### src/rtl/regfile_wb_arbiter_pkg.sv
`default_nettype none
// ============================================================================
// Package     : regfile_wb_arbiter_pkg
// Description : Shared types and constants for the regfile write-back arbiter
//               and its mdu result buffer.
// Revision    : 1.0 - initial release
// ============================================================================
package regfile_wb_arbiter_pkg;

    typedef logic [31:0] word_t;
    typedef logic [3:0]  i4;
    typedef logic [4:0]  creg_addr_t;

    // Depth of the mdu result buffer; pointers are one bit wide because of it.
    localparam int c_FIFO_DEPTH = 2;

    // Head age at which the arbiter asks the pipeline to yield the port.
    localparam logic [2:0] c_AGE_STALL = 3'd6;

    // One buffered long-latency write.
    typedef struct packed {
        creg_addr_t addr;
        word_t      data;
    } wb_entry_t;

    // Which source owns the regfile write port in the current cycle.
    typedef enum logic [1:0] {
        SRC_NONE = 2'd0,
        SRC_PIPE = 2'd1,
        SRC_FIFO = 2'd2
    } wb_src_e;

    // One-hot decode of a register address into a 32-bit mask.
    function automatic logic [31:0] addr_onehot(input creg_addr_t addr);
        return 32'd1 << addr;
    endfunction

endpackage : regfile_wb_arbiter_pkg
`default_nettype wire

### src/rtl/wb_fifo2.sv
`default_nettype none
// ============================================================================
// Module      : wb_fifo2
// Description : Two-entry FIFO of pending mdu regfile writes. Exposes the
//               head entry plus per-slot valid/address so the parent can
//               build a busy mask of in-flight destinations.
// Revision    : 1.0 - initial release
// ============================================================================
module wb_fifo2
    import regfile_wb_arbiter_pkg::*;
(
    input  logic                          clk,
    input  logic                          resetn,
    input  logic                          i_push,
    input  wb_entry_t                     i_push_entry,
    input  logic                          i_pop,
    output logic                          o_full,
    output logic                          o_empty,
    output wb_entry_t                     o_head,
    output logic [c_FIFO_DEPTH-1:0]       o_entry_valid,
    output creg_addr_t [c_FIFO_DEPTH-1:0] o_entry_addr
);

    wb_entry_t                r_mem [c_FIFO_DEPTH];
    logic                     r_wr_ptr;
    logic                     r_rd_ptr;
    logic [1:0]               r_count;
    logic [c_FIFO_DEPTH-1:0]  r_valid;

    logic w_push;
    logic w_pop;

    // A full buffer refuses pushes even when a pop frees a slot this cycle.
    assign o_full  = (r_count == 2'(c_FIFO_DEPTH));
    assign o_empty = (r_count == 2'd0);
    assign w_push  = i_push && !o_full;
    assign w_pop   = i_pop  && !o_empty;
    assign o_head  = r_mem[r_rd_ptr];

    for (genvar gi = 0; gi < c_FIFO_DEPTH; gi++) begin : g_entry
        assign o_entry_valid[gi] = r_valid[gi];
        assign o_entry_addr[gi]  = r_mem[gi].addr;
    end

    // Storage is data-path only; slot validity is tracked separately.
    always_ff @(posedge clk) begin
        if (w_push) begin
            r_mem[r_wr_ptr] <= i_push_entry;
        end
    end

    // Pointers, occupancy and slot-valid flags; pointers wrap modulo 2.
    always_ff @(posedge clk) begin
        if (!resetn) begin
            r_wr_ptr <= 1'b0;
            r_rd_ptr <= 1'b0;
            r_count  <= 2'd0;
            r_valid  <= '0;
        end else begin
            if (w_push) begin
                r_wr_ptr          <= ~r_wr_ptr;
                r_valid[r_wr_ptr] <= 1'b1;
            end
            if (w_pop) begin
                r_rd_ptr          <= ~r_rd_ptr;
                r_valid[r_rd_ptr] <= 1'b0;
            end
            case ({w_push, w_pop})
                2'b10:   r_count <= r_count + 2'd1;
                2'b01:   r_count <= r_count - 2'd1;
                default: r_count <= r_count;
            endcase
        end
    end

endmodule : wb_fifo2
`default_nettype wire

### src/rtl/regfile_wb_arbiter.sv
`default_nettype none
// ============================================================================
// Module      : regfile_wb_arbiter
// Description : Shares the single regfile write port between W-stage writes
//               (always accepted, highest priority) and buffered mdu results.
//               Tracks head age and asks the pipeline to stall so buffered
//               results cannot starve.
// Revision    : 1.0 - initial release
// ============================================================================
module regfile_wb_arbiter
    import regfile_wb_arbiter_pkg::*;
(
    input  logic        clk,
    input  logic        resetn,
    input  logic        pipe_valid,
    input  logic [4:0]  pipe_addr,
    input  logic [31:0] pipe_data,
    input  logic [3:0]  pipe_strobe,
    input  logic        mdu_valid,
    input  logic [4:0]  mdu_addr,
    input  logic [31:0] mdu_data,
    output logic        mdu_ready,
    output logic [4:0]  wa3,
    output logic [3:0]  write_enable,
    output logic [31:0] wd3,
    output logic [31:0] busy_mask,
    output logic        stall_req
);

    logic                          w_full;
    logic                          w_empty;
    logic                          w_push;
    logic                          w_pop;
    logic                          w_pipe_sel;
    wb_entry_t                     w_head;
    logic [c_FIFO_DEPTH-1:0]       w_entry_valid;
    creg_addr_t [c_FIFO_DEPTH-1:0] w_entry_addr;
    wb_src_e                       w_src;
    logic [31:0]                   w_busy;

    logic [2:0]                    r_age;
    logic                          r_stall;
    logic [4:0]                    r_wa3;
    logic [3:0]                    r_we;
    logic [31:0]                   r_wd3;

    // Writes to r0 are swallowed at the door so they never occupy a slot.
    assign mdu_ready  = !w_full;
    assign w_push     = mdu_valid && !w_full && (mdu_addr != 5'd0);
    assign w_pipe_sel = pipe_valid && (pipe_strobe != 4'b0000);
    assign w_pop      = !w_pipe_sel && !w_empty;

    wb_fifo2 u_fifo (
        .clk           (clk),
        .resetn        (resetn),
        .i_push        (w_push),
        .i_push_entry  ('{addr: mdu_addr, data: mdu_data}),
        .i_pop         (w_pop),
        .o_full        (w_full),
        .o_empty       (w_empty),
        .o_head        (w_head),
        .o_entry_valid (w_entry_valid),
        .o_entry_addr  (w_entry_addr)
    );

    // Port ownership: the pipeline always wins, the buffer fills idle slots.
    always_comb begin
        w_src = SRC_NONE;
        if (w_pipe_sel) begin
            w_src = SRC_PIPE;
        end else if (!w_empty) begin
            w_src = SRC_FIFO;
        end
    end

    // Destinations of every buffered write; r0 is never reported busy.
    always_comb begin
        w_busy = '0;
        for (int i = 0; i < c_FIFO_DEPTH; i++) begin
            if (w_entry_valid[i]) begin
                w_busy = w_busy | addr_onehot(w_entry_addr[i]);
            end
        end
    end

    assign busy_mask = {w_busy[31:1], 1'b0};

    // Registered write port; address/data hold when nothing is written.
    always_ff @(posedge clk) begin
        if (!resetn) begin
            r_wa3 <= 5'd0;
            r_we  <= 4'b0000;
            r_wd3 <= 32'd0;
        end else begin
            case (w_src)
                SRC_PIPE: begin
                    if (pipe_addr != 5'd0) begin
                        r_wa3 <= pipe_addr;
                        r_we  <= pipe_strobe;
                        r_wd3 <= pipe_data;
                    end else begin
                        r_we  <= 4'b0000;
                    end
                end
                SRC_FIFO: begin
                    if (w_head.addr != 5'd0) begin
                        r_wa3 <= w_head.addr;
                        r_we  <= 4'b1111;
                        r_wd3 <= w_head.data;
                    end else begin
                        r_we  <= 4'b0000;
                    end
                end
                default: r_we <= 4'b0000;
            endcase
        end
    end

    // Head age saturates at 7 and restarts whenever the head moves or vanishes.
    always_ff @(posedge clk) begin
        if (!resetn) begin
            r_age <= 3'd0;
        end else if (w_pop || w_empty) begin
            r_age <= 3'd0;
        end else if (r_age != 3'b111) begin
            r_age <= r_age + 3'd1;
        end
    end

    // Stall request one cycle after the buffer is full or its head is stale.
    always_ff @(posedge clk) begin
        if (!resetn) begin
            r_stall <= 1'b0;
        end else begin
            r_stall <= w_full || (r_age >= c_AGE_STALL);
        end
    end

    assign wa3          = r_wa3;
    assign write_enable = r_we;
    assign wd3          = r_wd3;
    assign stall_req    = r_stall;

endmodule : regfile_wb_arbiter
`default_nettype wire

### config.mk
export PLATFORM = asap7
export DESIGN_NAME = regfile_wb_arbiter
export DESIGN_NICKNAME = d
export VERILOG_FILES = /design/src/rtl/regfile_wb_arbiter_pkg.sv /design/src/rtl/wb_fifo2.sv /design/src/rtl/regfile_wb_arbiter.sv
export SDC_FILE = /design/constraint.sdc
export NUM_CORES = 1
export LEC_CHECK = 0
export ABC_CLOCK_PERIOD_IN_PS = 1210
export BUFFER_PORTS_ARGS = -buffer_cell BUFx2_ASAP7_75t_R
export CAP_MARGIN = 20
export CELL_PAD_IN_SITES_DETAIL_PLACEMENT = 1
export CELL_PAD_IN_SITES_GLOBAL_PLACEMENT = 1
export CORE_UTILIZATION = 30
export CORNER = WC
export DETAILED_ROUTE_END_ITERATION = 10
export PLACE_DENSITY_LB_ADDON = 0.1
export SYNTH_ARGS = -nofsm -noshare
export SYNTH_HDL_FRONTEND = slang
export SYNTH_SLANG_ARGS = --single-unit
### constraint.sdc
# times in ps, capacitances in fF
create_clock -name clk -period 1210 [get_ports clk]
set_input_delay 181.5 -clock clk [delete_from_list [all_inputs] [get_ports clk]]
set_output_delay 181.5 -clock clk [all_outputs]
set_load 1 [all_outputs]
==> results.md, run 1 <==
* Run status: complete, no violations
* DP HPWL at between 1.5 and 2 mm
* R2R Setup Slk at between 500 and 600 ps
* Clk slew on worst S/H paths at 24 ps
* Worst hold-check path type: in -> reg
* Die Area at between 300 and 400 sq um
* Distinct cells, synth at 26
* Die X at just under 20 microns
* Clk root buf: BUFx4
* Gr ovfl total at 0
* Tot GR Track Use at 0.07634
* Avg Cell Area, Syn at approximately 0.12 sq um
* Flops & latches, synth at between 100 and 150
* Fin cells at approximately 950
* Net Sw Power at ~110 uW
* Sequential area share after synthesis at 0.3887
* First-pass GRT wire length at ~3.7 mm
* Most frequent cells in the layout: 163 x BUFx2, 125 x DFFHQNx1, 91 x INVx1
* Multi-input gate area at 43.03 sq um
* Final GP Congestion at ~0.54
* Fin util at 0.3413
* CTS tree: done
* Final period utilization at 0.5939
* Post-Synthesis Cells at ~760
* CTS hold repair buffers at 0
* Core Rows at 65
* RR Endpoint: wa3[4]
* Share of layout cells above drive strength 1 at 0.4150
* CTS Buffer Depth at 2
* Reg2Reg Depth at 6
* WL M2 at 1.005 mm
* Tightest Pin Transition at ~260 ps
* Routed wl M4 at ~180 microns
* Peak Freq at ~1.4 GHz
* H-Tree Depth at 4
* Post-CTS sizing at 0
* Leak at between 1000 and 1500 nW
* Via count at between 7000 and 8000
* CTS sink count at ~130
* Initial DRC count at 227
* Storage cell area at 36.77 sq um
* Crit end category: output port
* Pins Over Slew Limit at 0
* Internal power at between 200 and 300 uW
* Unrepaired setup endpoints after global routing: no
* Drt drc at 0
* WP data required at 1029 ps
* Sw Share at 0.2885
* Mapped cell area at roughly 95 sq um
* Setup TNS at 0 ps
* Hold Slack at between 90 and 100 ps
* Number of buffers created by CTS at 17
* Combinational fraction of design power at 0.280
* Rel. slew slack at 0.2019
* Post-layout min period at roughly 700 ps
* Synthesis Warnings at 1
* Port Buffers at roughly 160
* Drt via density at about 7.5
* N_diodes at 0
* Critical path data arrival time at between 500 and 600 ps
* Worst Path Max Fanout at 18
* Final Setup Violations at 0
* Startpoint types: register
* Most common cell after layout, fill and taps aside: BUFx2
* CP Class: reg -> out
* Setup Buffers After CTS at 0
* Placed cell count at a little over 900
* Area grow syn2layout at 12.25%
* Pwr dens at about 3600 nW/um^2
* Clock share of power at 0.330
* DR WL/cell at ~2.6 microns
* DRT antenna net count at 0
* Initial Util at 0.3041
* # IOs at 157
* Sequential power share at 0.389
* Worst-Skew Late Latency at between 100 and 150 ps
* Final WL at 2.513 mm
* Syn Nets at 840
* Hold EP: u_fifo.r_mem[0][4]
* Max_cap viols at 0
* Core Box Area at 310.8 sq um
* IR drop worst, VDD at around 840 uV
* Hold Path Cell Cnt at 2
* 1st-pass router iterations at 4
* Pin count of the biggest net entering global routing at 48
* Hold Path Origin: mdu_data[4]
* M3 WL post-DR at 1.212 mm
* Number of global-route vias before repair at roughly 6800
* Clk_skew at just over 8 ps
* Final hold violation count at 0
* Final #Nets at between 800 and 900
* Die height at slightly below 20 microns
* Fillers at roughly 1800
==> layout make-up <==
type                    instances  share of cell area
repair buffers                164              0.1128
multi-input cells             409              0.4055
flip-flops and latches        126              0.3466
well taps                     130             0.03573
inverters                      92             0.03807
clock inverters                 7            0.005772
clock buffers                  25             0.05510
tie cells                       1           0.0004123
==> registers in the layout, summed over array words and instances (netlist names), 2 cells and up, named ones only <==
signal                flops
u_fifo.o_entry_valid      2
r_age                     3
wd3                      32
u_fifo.r_count            2
wa3                       5
write_enable              4
u_fifo.r_mem             74
==> cells in the mapped netlist <==
| cell | instances | share of area |
|---|---|---|
| AO31x2 | 1 | 0.0025 |
| INVx1 | 92 | 0.043 |
| BUFx3 | 33 | 0.031 |
| NOR2x1 | 37 | 0.034 |
| AO33x2 | 1 | 0.0015 |
| DFFHQNx1 | 126 | 0.39 |
| OR4x1 | 2 | 0.0022 |
| OR2x2 | 1 | 0.00093 |
| OA21x2 | 11 | 0.012 |
| AND4x1 | 2 | 0.0022 |
| AOI211x1 | 1 | 0.0019 |
| AO32x1 | 29 | 0.036 |
| AO22x2 | 1 | 0.0015 |
| AOI21x1 | 4 | 0.0049 |
| OR5x1 | 1 | 0.0012 |
| TIELOx1 | 1 | 0.00046 |
| OA211x2 | 76 | 0.094 |
| BUFx2 | 87 | 0.067 |
| BUFx6f | 10 | 0.015 |
| AO21x1 | 75 | 0.069 |
| AND2x2 | 12 | 0.011 |
| AO21x2 | 1 | 0.0011 |
| NAND2x1 | 51 | 0.047 |
| XNOR2x2 | 3 | 0.0051 |
| AND3x1 | 63 | 0.058 |
| AO222x2 | 37 | 0.068 |
==> layer usage <==
layer  GRT usage  up-vias  part of all wire
M1             -     2729                 -
M2        0.1633     3933              0.40
M3        0.1567      367              0.48
M4       0.02439      102             0.070
M5       0.02674        4             0.047
M6             0        0                 0
M7             0        -                 0
==> power groups by stage <==
| stage | logic [mW] | registers [mW] | clock network [mW] |
|---|---|---|---|
| 5_1_grt | 0.112 | 0.150 | 0.130 |
| 4_1_cts | 0.108 | 0.148 | 0.127 |
| 3_5_place_dp | 0.107 | 0.151 | 0 |
| 3_3_place_gp | 0.106 | 0.151 | 0 |
| 6_report | 0.106 | 0.148 | 0.126 |
| 2_1_floorplan | 0.102 | 0.144 | 0 |
==> worst max-delay path, stage by stage (launching register included) <==
cell      delay [ps]
DFFHQNx1         151
INVx1            113
AND2x2            62
AO32x1            47
BUFx2             33
==> kinds of logic after synthesis <==
family | count (synthesis) | synth area share
AOI/OAI and AO/OA | 237 | 0.2928
DFF | 126 | 0.3887
buffers and inverters | 222 | 0.1556
and+or+nand+nor | 169 | 0.1573
other | 1 | 0.0004627
xor gates and xnor gates | 3 | 0.005090
==> metrics by stage <==
stage	worst slack, ps	instance area (sq um)	total power [mW]
after floorplan	640.1	94.52	0.2467
after global placement	402.3	99.64	0.2570
after detailed placement	387.3	99.64	0.2583
after CTS	496.8	106.1	0.3826
after global routing	466.9	106.1	0.3923
final	491.3	106.1	0.3798
==> worst max path at each step <==
stage / depth (start not counted) / start / end
2_1_floorplan: 7 / pipe_strobe[3] / wd3[10]
3_3_place_gp: 7 / pipe_strobe[3] / wd3[31]
3_5_place_dp: 7 / pipe_strobe[3] / wd3[30]
4_1_cts: 4 / u_fifo.r_mem[1][35] / busy_mask[8]
5_1_grt: 4 / u_fifo.r_mem[1][35] / busy_mask[8]
6_report: 4 / u_fifo.r_mem[1][35] / busy_mask[8]
Power figures use the tool's default switching activity.
==> run 2: changes to the inputs <==
--- a/config.mk
+++ b/config.mk
@@ -5,7 +5,7 @@
 export SDC_FILE = /design/constraint.sdc
 export NUM_CORES = 1
 export LEC_CHECK = 0
-export ABC_CLOCK_PERIOD_IN_PS = 1210
+export ABC_CLOCK_PERIOD_IN_PS = 590
 export BUFFER_PORTS_ARGS = -buffer_cell BUFx2_ASAP7_75t_R
 export CAP_MARGIN = 20
 export CELL_PAD_IN_SITES_DETAIL_PLACEMENT = 1
==> constraint.sdc (replaced) <==
# times in ps, capacitances in fF
create_clock -name clk -period 590 [get_ports clk]
set_input_delay 88.5 -clock clk [delete_from_list [all_inputs] [get_ports clk]]
set_output_delay 88.5 -clock clk [all_outputs]
set_load 1 [all_outputs]
==> results.md, run 2 (synthesis results as in run 1) <==
* Internal power at ~540 uW
* Peak Freq at ~1.9 GHz
* Critical path data arrival time at between 400 and 500 ps
* Via count at ~7200
* Post-layout min period at roughly 530 ps
* Top reg by flops: u_fifo.r_mem
* Sw Share at 0.3004
* Most common cell after layout, fill and taps aside: BUFx2
* Clock share of power at 0.317
* First-pass GRT wire length at approximately 3.7 mm
* Pins Over Slew Limit at 0
* Worst-path cell chain: NOR2x1 > AND3x1 > AO33x2 > BUFx2
* Die Area at ~390 sq um
* Setup Buffers After CTS at 0
* Leak at about 1300 nW
* Reg2Reg Depth at 6
* Worst hold-check path type: in -> reg
* Final period utilization at 0.9057
* H-Tree Depth at 4
* Overall power at 772.3 uW
* Core Rows at 65
* Area grow syn2layout at 16.40%
* Hold EP: u_fifo.r_mem[1][36]
* Hold Path Origin: mdu_addr[4]
* DRT antenna net count at 0
* Rel. slew slack at 0.2663
* Share of layout cells above drive strength 1 at 0.4479
* 1st-pass router iterations at 4
* Final Setup Violations at 0
* Max_cap viols at 0
* N_diodes at 0
* Multi-input gate area at 43.03 sq um
* Hold Path Cell Cnt at 2
* Initial DRC count at 183
* Final #Nets at roughly 940
* CP Class: reg -> out
* Run status: complete, no violations
* RR Endpoint: u_fifo.r_mem[1][17]
* Worst-Skew Late Latency at between 100 and 150 ps
* Drt via density at just over 7
* DR WL/cell at 2.501 microns
* Worst Path Max Fanout at 6
* Core Box Area at 310.8 sq um
* Clk root buf: BUFx4
* Crit path max-delay cell type: DFFHQNx1
* CTS tree: done
* CTS Buffer Depth at 2
* DP HPWL at ~1.8 mm
* Drt drc at 0
* Combinational fraction of design power at 0.300
* Pin count of the biggest net entering global routing at 59
* Pwr dens at between 7000 and 8000 nW/um^2
* Storage cell area at about 37 sq um
* Fillers at 1832
* Startpoint types: register
* Final hold violation count at 0
* Post-CTS sizing at 0
* Sequential power share at 0.382
* Die height at just under 20 microns
* Crit end category: output port
* WP data required at roughly 500 ps
* Clk slew on worst S/H paths at 23 ps
* Tot GR Track Use at 0.07709
* Unrepaired setup endpoints after global routing: no
* Die X at roughly 20 microns
* Setup TNS at 0 ps
* Initial Util at 0.3041
* Most frequent cells in the layout: 203 x BUFx2, 125 x DFFHQNx1, 91 x INVx1
* Number of global-route vias before repair at roughly 7000
* Reg2reg start: u_fifo.r_count[0]
* Number of buffers created by CTS at 17
* Gr ovfl total at 0
* CP peak stage delay at about 120 ps
* Clk_skew at between 8 and 9 ps
* R2R Setup Slk at between 90 and 100 ps
* Max FFs per register at 74
* Net Sw Power at around 230 uW
* # IOs at around 160
* Tightest Pin Transition at approximately 230 ps
* Port Buffers at approximately 160
* Final WL at ~2.5 mm
* IR drop worst, VDD at approximately 2300 uV
* CTS sink count at between 100 and 150
* Final GP Congestion at 0.5396
-- run 2: worst max-delay path by stage --
stage | from | endpoint | slack [ps] | cells after the start
after floorplan | pipe_strobe[3] | wd3[10] | 113 | 7
after global placement | pipe_strobe[3] | wd3[26] | 57 | 7
after detailed placement | pipe_strobe[3] | wd3[26] | 46 | 7
after CTS | u_fifo.r_mem[1][36] | busy_mask[16] | 58 | 4
after global routing | u_fifo.r_mem[1][36] | busy_mask[16] | 41 | 4
final | u_fifo.r_mem[1][36] | busy_mask[16] | 56 | 4
-- run 2: worst max-delay path: cells and delay by family (launching register included) --
family          cells  cell delay, ps
flops               1             116
simple gates        2             105
compound gates      1              67
buf+inv             1              34
-- run 2: power groups by stage --
| stage | logic (mW) | registers, mW | clock network (mW) |
|---|---|---|---|
| after floorplan | 0.209 | 0.296 | 0 |
| after global placement | 0.228 | 0.301 | 0 |
| after detailed placement | 0.230 | 0.302 | 0 |
| after CTS | 0.233 | 0.295 | 0.248 |
| after global routing | 0.246 | 0.298 | 0.255 |
| final | 0.232 | 0.295 | 0.245 |
-- run 2: layer usage --
layer | global-route usage | vias to the layer above | routed length (microns)
M5 | 0.02526 | 0 | 111
M2 | 0.1689 | 3881 | 1010
M3 | 0.1580 | 377 | 1209
M4 | 0.02227 | 102 | 178
M6 | 0 | 0 | 0
M1 | - | 2827 | -
M7 | 0 | - | 0
-- run 2: area by class of cell --
| cell class | instances | area share |
|---|---|---|
| tap | 130 | 0.03446 |
| sequential | 126 | 0.3342 |
| multi-input combinational | 409 | 0.3911 |
| tie | 1 | 0.0003976 |
| clock buffer | 22 | 0.04625 |
| clock inverter | 10 | 0.01285 |
| timing repair buffer | 213 | 0.1440 |
| inverter | 92 | 0.03671 |
-- run 2: repair_timing --
item,CTS,global route
setup endpoints to repair,0,0
hold buffers,20,15
endpoints found under the hold margin,20,15
-- run 2: through the flow --
stage	hold slack [ps]	utilization	std cells	area (sq um)	setup slack, ps
final	8.800	0.3539	1003	110.0	55.64
after global routing	0.8979	0.3539	1003	110.0	41.10
after CTS	0.7515	0.3504	988	108.9	57.99
after detailed placement	96.98	0.3248	936	101.0	46.33
after global placement	96.48	0.3248	936	101.0	56.93
after floorplan	94.63	-	758	94.52	113.1
==> run 3: changes to the inputs <==
--- a/config.mk
+++ b/config.mk
@@ -5,7 +5,7 @@
 export SDC_FILE = /design/constraint.sdc
 export NUM_CORES = 1
 export LEC_CHECK = 0
-export ABC_CLOCK_PERIOD_IN_PS = 590
+export ABC_CLOCK_PERIOD_IN_PS = 615
 export BUFFER_PORTS_ARGS = -buffer_cell BUFx2_ASAP7_75t_R
 export CAP_MARGIN = 20
 export CELL_PAD_IN_SITES_DETAIL_PLACEMENT = 1
==> constraint.sdc (replaced) <==
# times in ps, capacitances in fF
create_clock -name clk -period 615 [get_ports clk]
set_input_delay 92.25 -clock clk [delete_from_list [all_inputs] [get_ports clk]]
set_output_delay 92.25 -clock clk [all_outputs]
set_load 1 [all_outputs]
==> results.md, run 3 (synthesis results as in run 1) <==
* Cell mode on critical path: BUFx2
* Critical path data arrival time at a little under 500 ps
* Die height at 19.75 microns
* 1st-pass router iterations at 4
* Run status: complete, no violations
* Setup TNS at 0 ps
* Initial Util at 0.3041
* Rel. slew slack at 0.2540
* Crit path max-delay cell type: DFFHQNx1
* Peak Freq at 1.723 GHz
* Pins Over Slew Limit at 0
* H-Tree Depth at 4
* DP HPWL at around 1.8 mm
* Final WL at roughly 2.5 mm
* Max FFs per register at 74
* Number of buffers created by CTS at 17
* Drt via density at 7.361
* Worst Path Max Fanout at 17
* Most frequent cells in the layout: 190 x BUFx2, 125 x DFFHQNx1, 91 x INVx1
* Tot GR Track Use at 0.07737
* Final #Nets at a little over 900
* Pwr dens at 6951 nW/um^2
* Die Area at about 390 sq um
* Pin count of the biggest net entering global routing at 64
* Gr ovfl total at 0
* Core Box Area at slightly above 300 sq um
* Unrepaired setup endpoints after global routing: no
* Post-layout min period at about 580 ps
* Drt drc at 0
* Initial DRC count at around 210
* Share of layout cells above drive strength 1 at 0.4369
* IR drop worst, VDD at between 1500 and 2000 uV
* Final Setup Violations at 0
* Final hold violation count at 0
* Tightest Pin Transition at approximately 240 ps
* Overall power at 756.5 uW
* Final period utilization at 0.9437
* Final GP Congestion at approximately 0.55
* CTS Buffer Depth at 2
* DRT antenna net count at 0
* Via count at 7258
* CTS sink count at between 100 and 150
* Clk root buf: BUFx4
* Worst-path cell chain: BUFx2 > INVx1 > AND2x2 > AO32x1 > BUFx2
* N_diodes at 0
* Clk slew on worst S/H paths at 23 ps
* Leak at between 1000 and 1500 nW
* Port Buffers at 155
* Die X at 19.75 microns
* CP peak stage delay at approximately 82 ps
* Number of global-route vias before repair at 7035
* Fin util at 0.3501
* Most common cell after layout, fill and taps aside: BUFx2
* Startpoint types: register
* WP data required at roughly 520 ps
* Clk_skew at 8.604 ps
* CP Class: reg -> out
* Top reg by flops: u_fifo.r_mem
* DR WL/cell at about 2.6 microns
* Worst-Skew Late Latency at 125 ps
* Crit end category: output port
* Core Rows at 65
* Area grow syn2layout at 15.15%
* Max_cap viols at 0
* # IOs at 157
* Worst hold-check path type: in -> reg
* First-pass GRT wire length at roughly 3.8 mm
* CTS tree: done
[run 3: cell count changes in the layout (fill, tap and decap cells not counted), sizes merged]
| cell | change |
|---|---|
| INV | -2 |
| CKINVDC | -2 |
| BUF | -13 |
[run 3: cell type report]
type / instances / area, sq um
clock buffer: 26 / 6.007
fill: 1804 / 202.0
clock inverter: 6 / 0.5686
tap: 130 / 3.791
tie: 1 / 0.04374
sequential: 126 / 36.77
inverter: 92 / 4.039
multi-input combinational: 409 / 43.03
timing repair buffer: 196 / 14.59
[run 3: worst paths after layout]
kind,startpoint,endpoint,slack [ps],depth (start not counted)
hold / removal,mdu_data[0],u_fifo.r_mem[0][0],6,2
setup / recovery,u_fifo.r_mem[1][35],busy_mask[8],35,5
hold reg to reg,u_fifo.r_mem[1][2],u_fifo.r_mem[1][2],97,2
setup reg to reg,register,wd3[30],96,6
[run 3: per-layer routing]
layer	vias up	wire length, microns	track usage
M7	-	0	0
M4	100	172	0.02640
M2	3995	1023	0.1660
M6	0	0	0
M3	370	1221	0.1600
M1	2793	-	-
M5	0	104	0.02326
[run 3: report_power, final]
part	internal, mW	switching, mW
registers	0.259	0.0251
clock network	0.167	0.0844
logic	0.111	0.109
[run 3: critical path: cells and delay by family, from the launching register on]
kind | cells | cell delay [ps]
simple gates | 1 | 56
buf+inv | 3 | 175
compound gates | 1 | 46
flops | 1 | 82
[run 3: stage by stage]
step	hold WS [ps]	cell area (sq um)	worst slack [ps]	instances
2_1_floorplan	94.63	94.52	134.4	758
3_3_place_gp	96.47	100.7	75.85	932
3_5_place_dp	96.82	100.7	66.32	932
4_1_cts	0.1277	107.5	40.37	967
5_1_grt	0.4114	108.8	17.89	986
6_report	5.737	108.8	34.63	986
[run 3: repair_timing]
action	4_1_cts	5_1_grt
endpoints found under the hold margin	3	19
setup buffers	0	0
hold buffers	3	19
gates resized for setup	0	0
